**src/rtl/kb_pkg.sv**
```systemverilog
// Shared PS/2 keyboard decoder definitions: scancode constants, FSM state type,
// action indices and the default two-player keymap.
package kb_pkg;

    localparam logic [7:0] SC_E0 = 8'hE0;
    localparam logic [7:0] SC_E1 = 8'hE1;
    localparam logic [7:0] SC_F0 = 8'hF0;

    localparam logic [7:0] SC_ERR0   = 8'h00;
    localparam logic [7:0] SC_BAT_OK = 8'hAA;
    localparam logic [7:0] SC_ECHO   = 8'hEE;
    localparam logic [7:0] SC_ACK    = 8'hFA;
    localparam logic [7:0] SC_BAT_FL = 8'hFC;
    localparam logic [7:0] SC_RESEND = 8'hFE;
    localparam logic [7:0] SC_ERR1   = 8'hFF;

    localparam int ACT_UP    = 0;
    localparam int ACT_DOWN  = 1;
    localparam int ACT_LEFT  = 2;
    localparam int ACT_RIGHT = 3;
    localparam int ACT_SHOOT = 4;

    typedef enum logic [2:0] {
        ST_IDLE,
        ST_EXT,
        ST_BRK,
        ST_EXT_BRK,
        ST_SKIP
    } kb_state_t;

    // Entry 0 in the LSBs; each entry is {extended, scancode}.
    localparam logic [89:0] KB_DEFAULT_KEYMAP = {
        1'b0, 8'h4C, 1'b1, 8'h74, 1'b1, 8'h6B, 1'b1, 8'h72, 1'b1, 8'h75,
        1'b0, 8'h3B, 1'b0, 8'h23, 1'b0, 8'h1C, 1'b0, 8'h1B, 1'b0, 8'h1D
    };

    // Keyboard status/response bytes that never carry key information.
    function automatic logic kb_is_ignored(input logic [7:0] c);
        return (c == SC_ERR0) || (c == SC_BAT_OK) || (c == SC_ECHO) ||
               (c == SC_ACK) || (c == SC_BAT_FL) || (c == SC_RESEND) ||
               (c == SC_ERR1);
    endfunction

endpackage

```
**src/rtl/kb_ctrl_decoder_if.sv**
```systemverilog
// Received-byte stream from the PS/2 receiver into the keyboard decoder.
interface kb_ctrl_decoder_if;

    logic [7:0] code;
    logic       code_valid;
    logic       frame_err;

    modport master (output code, output code_valid, output frame_err);
    modport slave  (input  code, input  code_valid, input  frame_err);

endinterface

```
**src/rtl/kb_ctrl_decoder_keymap_match.sv**
```systemverilog
// Combinational comparator: flags every keymap entry equal to a 9-bit
// {extended, scancode} key.
module kb_keymap_match #(
    parameter int               NUM_KEYS = 10,
    parameter logic [NUM_KEYS*9-1:0] KEYMAP = '0
) (
    input  logic [8:0]          key,
    output logic [NUM_KEYS-1:0] match
);

    always_comb begin
        match = '0;
        for (int i = 0; i < NUM_KEYS; i++) begin
            match[i] = (KEYMAP[9*i +: 9] == key);
        end
    end

endmodule

```
**src/rtl/kb_ctrl_decoder.sv**
```systemverilog
// PS/2 set-2 scancode decoder producing held key state per player action.
// Optional one-cycle press strobes are built when KB_PRESS_PULSE_EN is defined.
module kb_ctrl_decoder
    import kb_pkg::*;
#(
    parameter int NUM_PLAYERS = 2,
    parameter int NUM_ACTIONS = 5,
    parameter logic [NUM_PLAYERS*NUM_ACTIONS*9-1:0] KEYMAP = KB_DEFAULT_KEYMAP,
    parameter int PAUSE_SKIP  = 7
) (
    input  logic                               clk,
    input  logic                               rst_n,
    kb_ctrl_decoder_if.slave                   kb,
    input  logic                               clear_all,
    output logic [NUM_PLAYERS*NUM_ACTIONS-1:0] keys,
    output logic                               seq_busy
`ifdef KB_PRESS_PULSE_EN
    ,
    output logic [NUM_PLAYERS*NUM_ACTIONS-1:0] press_pulse
`endif
);

    localparam int NK  = NUM_PLAYERS * NUM_ACTIONS;
    localparam int SKW = (PAUSE_SKIP < 2) ? 1 : $clog2(PAUSE_SKIP + 1);

    kb_state_t        state, state_nxt;
    logic [SKW-1:0]   skip_cnt, skip_nxt;
    logic             ev_make, ev_break;
    logic [8:0]       ev_key;
    logic [NK-1:0]    match;
    logic [NK-1:0]    keys_nxt;

    always_ff @(posedge clk) begin
        if (!rst_n) begin
            state    <= ST_IDLE;
            skip_cnt <= '0;
            seq_busy <= 1'b0;
            keys     <= '0;
        end else begin
            state    <= state_nxt;
            skip_cnt <= skip_nxt;
            seq_busy <= (state_nxt != ST_IDLE);
            keys     <= keys_nxt;
        end
    end

    always_comb begin
        state_nxt = state;
        skip_nxt  = skip_cnt;
        if (kb.code_valid) begin
            case (state)
                ST_IDLE: begin
                    if (kb.code == SC_E0) begin
                        state_nxt = ST_EXT;
                    end else if (kb.code == SC_F0) begin
                        state_nxt = ST_BRK;
                    end else if (kb.code == SC_E1) begin
                        state_nxt = ST_SKIP;
                        skip_nxt  = SKW'(PAUSE_SKIP);
                    end
                end
                ST_EXT: begin
                    if (kb.code == SC_F0) begin
                        state_nxt = ST_EXT_BRK;
                    end else if (kb.code != SC_E0 && kb.code != SC_E1) begin
                        state_nxt = ST_IDLE;
                    end
                end
                ST_BRK, ST_EXT_BRK: state_nxt = ST_IDLE;
                ST_SKIP: begin
                    // The pause sequence is a fixed-length blob; count it out.
                    if (skip_cnt <= SKW'(1)) begin
                        state_nxt = ST_IDLE;
                        skip_nxt  = '0;
                    end else begin
                        skip_nxt = skip_cnt - SKW'(1);
                    end
                end
                default: state_nxt = ST_IDLE;
            endcase
        end
        if (kb.frame_err || clear_all) begin
            state_nxt = ST_IDLE;
            skip_nxt  = '0;
        end
    end

    always_comb begin
        ev_make  = 1'b0;
        ev_break = 1'b0;
        ev_key   = {1'b0, kb.code};
        if (kb.code_valid && !kb.frame_err && !clear_all) begin
            case (state)
                ST_IDLE: begin
                    ev_make = (kb.code != SC_E0) && (kb.code != SC_F0) &&
                              (kb.code != SC_E1) && !kb_is_ignored(kb.code);
                end
                ST_EXT: begin
                    ev_make = (kb.code != SC_E0) && (kb.code != SC_F0) &&
                              (kb.code != SC_E1);
                    ev_key  = {1'b1, kb.code};
                end
                ST_BRK:     ev_break = 1'b1;
                ST_EXT_BRK: begin
                    ev_break = 1'b1;
                    ev_key   = {1'b1, kb.code};
                end
                default: ;
            endcase
        end
    end

    kb_keymap_match #(
        .NUM_KEYS (NK),
        .KEYMAP   (KEYMAP)
    ) u_match (
        .key   (ev_key),
        .match (match)
    );

    always_comb begin
        keys_nxt = keys;
        if (ev_make) begin
            keys_nxt = keys | match;
        end else if (ev_break) begin
            keys_nxt = keys & ~match;
        end
        if (clear_all) begin
            keys_nxt = '0;
        end
    end

`ifdef KB_PRESS_PULSE_EN
    // Rising edges only, so typematic repeats of a held key stay silent.
    always_ff @(posedge clk) begin
        if (!rst_n) begin
            press_pulse <= '0;
        end else begin
            press_pulse <= keys_nxt & ~keys;
        end
    end
`endif

endmodule

```
**src/flat_wrapper.sv**
```systemverilog
// flat-port wrapper written by rule: the top's interface ports become plain ports
module kb_ctrl_decoder_flat import kb_pkg::*;
#(
    parameter int NUM_PLAYERS = 2,
    parameter int NUM_ACTIONS = 5,
    parameter logic [NUM_PLAYERS*NUM_ACTIONS*9-1:0] KEYMAP = KB_DEFAULT_KEYMAP,
    parameter int PAUSE_SKIP  = 7
)
  (clk, rst_n, clear_all, keys, seq_busy, kb_code, kb_code_valid, kb_frame_err);
  kb_ctrl_decoder_if kb_i ();
  input  logic clk;
  input  logic rst_n;
  input  logic clear_all;
  output logic [NUM_PLAYERS*NUM_ACTIONS-1:0] keys;
  output logic seq_busy;
  input wire logic [$bits(kb_i.code)-1:0] kb_code;
  input wire logic [$bits(kb_i.code_valid)-1:0] kb_code_valid;
  input wire logic [$bits(kb_i.frame_err)-1:0] kb_frame_err;
  assign kb_i.code = kb_code;
  assign kb_i.code_valid = kb_code_valid;
  assign kb_i.frame_err = kb_frame_err;
  kb_ctrl_decoder #(.NUM_PLAYERS(NUM_PLAYERS), .NUM_ACTIONS(NUM_ACTIONS), .KEYMAP(KEYMAP), .PAUSE_SKIP(PAUSE_SKIP)) u_core (.clk(clk), .rst_n(rst_n), .kb(kb_i), .clear_all(clear_all), .keys(keys), .seq_busy(seq_busy));
endmodule
```
**config.mk**
```make
export PLATFORM = ihp-sg13g2
export DESIGN_NAME = kb_ctrl_decoder_flat
export DESIGN_NICKNAME = d
export VERILOG_FILES = /design/src/rtl/kb_pkg.sv /design/src/rtl/kb_ctrl_decoder_if.sv /design/src/rtl/kb_ctrl_decoder_keymap_match.sv /design/src/rtl/kb_ctrl_decoder.sv /design/src/flat_wrapper.sv
export SDC_FILE = /design/constraint.sdc
export NUM_CORES = 1
export LEC_CHECK = 0
export CORE_AREA = 20 20 83 86
export DETAILED_ROUTE_END_ITERATION = 6
export DIE_AREA = 0 0 103 106
export DONT_BUFFER_PORTS = 1
export PLACE_DENSITY_LB_ADDON = 0.05
export SETUP_SLACK_MARGIN = 0.1
export SLEW_MARGIN = 15
export SYNTH_ARGS = -nofsm -noshare
export SYNTH_HDL_FRONTEND = slang
export SYNTH_SLANG_ARGS = --single-unit
```
**constraint.sdc**
```tcl
create_clock -name clk -period 1.9 [get_ports clk]
set_input_delay 0.19 -clock clk [delete_from_list [all_inputs] [get_ports clk]]
set_output_delay 0.19 -clock clk [all_outputs]
set_load 0.02 [all_outputs]
```
# [Word level (Yosys, flattened, before mapping)]
# Index checks and enable logic that the tools add are counted.
[op_classes] add_sub_neg=1 order_cmp=1 eq_ne=29 muxes=22 bitwise_logic=4 reduce_logical=26
[op_table] operator="$eq 8x8->1 const B" count=9
[op_table] operator="$eq 9x9->1 const A" count=4
[op_table] operator="$mux 3" count=12
[op_table] operator="$eq 5x9->1 const A" count=3
[op_table] operator="$ne 8x8->1 const B" count=3
[op_table] operator="$mux 10" count=2
[op_table] operator="$eq 6x9->1 const A" count=2
[op_table] operator="$mux 9" count=2
[op_table] operator="$and 10x10->10" count=1
[op_table] operator="$not 10->10" count=1
[op_table] operator="$or 10x10->10" count=1
[op_table] operator="$eq 7x9->1 const A" count=1
[op_table] operator="$pmux 3 s3" count=1
[op_table] operator="$logic_not 8->1" count=1
[op_table] operator="$reduce_or 2->1" count=4
[op_table] operator="$logic_or 1x1->1" count=7
[op_table] operator="$eq 3x2->1 const B" count=2
[op_table] operator="$logic_and 1x1->1" count=6
[op_table] operator="$pmux 3 s2" count=1
[op_table] operator="$reduce_and 5->1" count=1
[op_table] operator="$ne 2x2->1 const B" count=2
[op_table] operator="$reduce_bool 2->1" count=2
[op_table] operator="$eq 3x1->1 const B" count=1
[op_table] operator="$eq 3x3->1 const B" count=1
[op_table] operator="9 further kinds" count=13
[word_totals] ff_bits=17 in_bits=13 output_inout_bits=11 elab_cells=87

# [Longest topological paths before layout]
[depth] word_depth=12 ltp_mapped=5 ltp_nobuf=5

# [Hierarchy]
# A second synthesis with hierarchy kept.
[unflattened] cells_unflattened=165 area_unflattened_um2=2251.6
[by_module_without_submodules] module="kb_ctrl_decoder" n_inst=1 cells_each=140 area_each_um2=2004.8
[by_module_without_submodules] module="kb_keymap_match" n_inst=1 cells_each=25 area_each_um2=246.8

# [Least setup slack after synthesis]
# OpenSTA, ideal clock, no wires.
[synth_path] kind="input to register" from="in clear_all" to="reg u_core.keys[4]" setup_time_ps=128 t_arrival_ps=878 required_ps=1772 slack_ps=894 stages=5 path_buffers=0 path_cell_list="or2_1 -> nor3_2 -> nand4_1 -> or2_1 -> o21ai_1"
[synth_via] elab_chain_len=8
[synth_lines] element="start: declaration" line="flat_wrapper.sv:13" text="input logic clear_all;"
[synth_lines] element="$logic_not 1->1" line="kb_ctrl_decoder.sv:92" text="if (kb.code_valid && !kb.frame_err && !clear_all) begin"
[synth_lines] element="$logic_and 1x1->1" line="kb_ctrl_decoder.sv:92"
[synth_lines] element="$mux 9" line="kb_ctrl_decoder.sv:92"
[synth_lines] element="$eq 6x9->1" line="kb_ctrl_decoder_keymap_match.sv:14" text="match[i] = (KEYMAP[9*i +: 9] == key);"
[synth_lines] element="$not 10->10" line="kb_ctrl_decoder.sv:126" text="keys_nxt = keys & ~match;"
[synth_lines] element="$and 10x10->10" line="kb_ctrl_decoder.sv:126"
[synth_lines] element="$mux 10" line="kb_ctrl_decoder.sv:125" text="end else if (ev_break) begin"
[synth_lines] element="$mux 10" line="kb_ctrl_decoder.sv:123" text="if (ev_make) begin"
[synth_lines] element="end signal: assignment" line="kb_ctrl_decoder.sv:43" text="keys <= keys_nxt;"
[synth_lines] element="end: declaration" line="kb_ctrl_decoder.sv:15" text="output logic [NUM_PLAYERS*NUM_ACTIONS-1:0] keys,"
# Several ways; a longest one is shown, not always the timed one. The select of a mux whose other input is x is not followed.
# A chain may end at the register's enable or synchronous reset.

# [Worst setup path after layout]
[layout_path] from="reg u_core.state[2]" to="reg u_core.keys[8]"
[layout_via] elab_chain_len=9
[layout_lines] element="start: declaration" line="kb_ctrl_decoder.sv:26" text="kb_state_t state, state_nxt;"
[layout_lines] element="start signal: assignment" line="kb_ctrl_decoder.sv:40" text="state <= state_nxt;"
[layout_lines] element="$eq 3x1->1 / $eq 3x2->1 (equally long branches)" line="kb_ctrl_decoder.sv:93" text="case (state)"
[layout_lines] element="$reduce_or 2->1 (no line)"
[layout_lines] element="$mux 9" line="kb_ctrl_decoder.sv:93"
[layout_lines] element="$mux 9" line="kb_ctrl_decoder.sv:92"
[layout_lines] element="$eq 9x9->1" line="kb_ctrl_decoder_keymap_match.sv:14"
[layout_lines] element="$not 10->10" line="kb_ctrl_decoder.sv:126"
[layout_lines] element="$and 10x10->10" line="kb_ctrl_decoder.sv:126"
[layout_lines] element="$mux 10" line="kb_ctrl_decoder.sv:125"
[layout_lines] element="$mux 10" line="kb_ctrl_decoder.sv:123"
# Several ways; a longest one is shown, not always the timed one. The select of a mux whose other input is x is not followed.

==> impl_metrics.tcl <==
set metrics [dict create \
    n_fill_cell 219 \
    vdd.ir_drop.worst_mv 2.20 \
    grtUsagemetal2_pct 11.1 \
    drv_slew 0 \
    dpl.hpwl_mm 2.93 \
    power_density_mw_per_mm2 312 \
    die_area_mm2 0.0109 \
    setup.worst_path.start_class "flop" \
    cts_tree "done" \
    antenna_found_initial 0 \
    row_count 16 \
    overflow 0 \
    top_usage_layer "Metal2" \
    endpoint_kind "flop" \
    fin_cells 159 \
    fin_crit_sh_pct 62.7 \
    clk_path_buf_depth 2 \
    postCtsSetupRepairBufs 0 \
    synth_cell_types 23 \
    cts-root-buf "buf_2" \
    p_leak_nw 112 \
    critical_path.max_fanout 8 \
    synth.avg_cell_area_um2 14.1 \
    io_pins 24 \
    drv_fanout 0 \
    synth_area_mm2 0.00190 \
    drtIter0Drc 45 \
    nWellTaps 0 \
    drt.antenna.violating_nets 0 \
    coreArea_mm2 0.00377 \
    timing.slew.headroom_pct 85.1 \
    chipHeight_um 106 \
    grtUsagemetal3_pct 8.56 \
    cp.arrival_ns 1.24 \
    skew_ns 0.00769 \
    hold_class "in -> reg" \
    synth_seq_cells 17 \
    critPathKind "reg -> reg" \
    place_inst 151 \
    port_buffers 0 \
    cpPeakStageDelay_ns 0.35 \
    drive_gt1_share_pct 4.40 \
    path_clk_slew_ns 0.06 \
    clock_latency_ns 0.19 \
    path_delay_family "simple AND/OR/NAND/NOR gates" \
    grt_pass1_vias 949 \
    avgViaCountPerCell 6.18 \
    clkSinkCount 17 \
    drt_pass1_iterations 4 \
    drcViolationCount 0 \
    max_freq_mhz 839 \
    setup_viol 0 \
    grt_max_degree 9 \
    via_count 983 \
    final_nets 171 \
    outcome "finished clean" \
    netlist_instances 135 \
    min_period_ns 1.19 \
    grt_use_total_pct 4.84 \
    tightest_slew_ns 0.373 \
    slowest_stage "nand4_1" \
    detail_route.wl_per_cell_um 22.8 \
    cap_violations 0 \
    area_growth_pct 9.34 \
    final.setup.tns_ns 0 \
    grt_pass1_wl_mm 5.65 \
    critPathBufInv 0 \
    die-width_um 103 \
    htree_levels 2 \
    ctsResizeCount 0 \
    ys_seq_area_share_pct 43.8 \
    required_ns 1.94 \
    hold_buffers 0 \
    hold_viol 0 \
    n_antenna_cell 0 \
    start_util_pct 50.4 \
    cts_made_buffers 5 \
    routed_wl_mm 3.62 \
    metal4_usage_pct 0 \
    gp_congestion 0.538 \
    synth_warnings 1 \
    crit_chain "nor3_2 -> nand4_1 -> nand2b_1 -> o21ai_1" \
    rsz0062_at_grt "no" \
]
-- sequential cells by signal, summed over array words and instances (netlist names) --
register	count
u_core.state	3
u_core.keys	10
u_core.skip_cnt	3
u_core.seq_busy	1
-- area by class of cell --
| class | count | area [um2] | area share, % |
|---|---|---|---|
| multi-input combinational | 107 | 1010 | 48.4 |
| sequential | 17 | 833 | 40.0 |
| tie | 17 | 123 | 5.93 |
| inverter | 9 | 49.0 | 2.35 |
| clock buffer | 5 | 45.4 | 2.18 |
| clock inverter | 3 | 16.3 | 0.785 |
| timing repair buffer | 1 | 7.26 | 0.349 |
-- per-layer routing --
metal	wire (um)	up-vias	part of all wire [%]
Metal1	-	520	-
Metal2	1770	430	49
Metal3	1750	33	48
Metal4	98	0	2.7
Metal5	0	-	0
-- worst reg2reg max path, stage by stage, from the launching register on --
cell      delay, ns
dfrbpq_1       0.26
nor3_2         0.13
nand4_1        0.35
nand2b_1       0.18
o21ai_1        0.12
-- synthesized netlist by cell type --
cell | number | area [um2]
and3_1 | 2 | 25.4
and4_1 | 1 | 14.5
or2_1 | 4 | 36.3
a21oi_1 | 7 | 63.5
nand2_1 | 10 | 72.6
nor2b_1 | 7 | 63.5
nand4_1 | 6 | 65.3
dfrbpq_1 | 17 | 833
nand2b_1 | 6 | 54.4
nor3_1 | 5 | 45.4
a21o_1 | 1 | 12.7
a22oi_1 | 1 | 10.8
tiehi | 1 | 7.26
nor4_1 | 4 | 43.5
buf_1 | 1 | 7.26
and2_1 | 11 | 99.8
nand3b_1 | 2 | 25.4
o21ai_1 | 24 | 218
nor4_2 | 1 | 21.8
nand3_1 | 9 | 81.6
nor2_1 | 5 | 36.3
nor3_2 | 1 | 16.3
inv_1 | 9 | 49.0
-- per-stage QoR --
step	cell area, um2	hold WS, ns	worst slack (ns)	util [%]	power (mW)
after floorplan	2020	0.276	0.894	-	0.513
after global placement	2020	0.290	0.748	53.5	0.517
after detailed placement	2020	0.294	0.715	53.5	0.518
after CTS	2080	0.120	0.714	55.1	0.652
after global routing	2080	0.106	0.610	55.1	0.668
final	2080	0.120	0.708	55.1	0.650
-- kinds of logic (layout without fill, tap and decap cells) --
logic type | after synthesis | in the layout | share of synthesized area (%)
AND/OR/NAND/NOR | 74 | 74 | 36.9
AO/OA/AOI/OAI | 33 | 33 | 16.0
flip-flops | 17 | 17 | 43.8
buffers and inverters | 10 | 18 | 2.96
other | 1 | 17 | 0.381
-- worst paths after layout --
check                                       start                         endpoint  slack [ns]  depth (start not counted)
hold / removal                      kb_code_valid  u_core.skip_cnt[0]$_SDFFE_PP0P_        0.12                          2
hold reg to reg   u_core.skip_cnt[0]$_SDFFE_PP0P_  u_core.skip_cnt[0]$_SDFFE_PP0P_        0.31                          2
setup reg to reg       u_core.state[2]$_SDFF_PN0_      u_core.keys[8]$_SDFFE_PP0P_        0.71                          4
setup / recovery       u_core.state[2]$_SDFF_PN0_      u_core.keys[8]$_SDFFE_PP0P_        0.71                          4
-- layout by cell type, fill, tap and decap left out, types with 5 or more instances in the layout --
master	instances
nor2b_1	7
dfrbpq_1	17
buf_2	5
nand2_1	10
nor3_1	5
a21oi_1	7
and2_1	11
nand3_1	9
o21ai_1	24
nand4_1	6
nor2_1	5
nand2b_1	6
inv_1	12
tiehi	17
-- where the power goes --
group	switching [mW]	internal, mW	total [mW]
clock	0.0825	0.0570	0.140
sequential	0.000545	0.482	0.482
combinational	0.0181	0.00972	0.0279
total	0.101	0.548	0.650
Note: power is estimated with default switching activity, not from simulation.
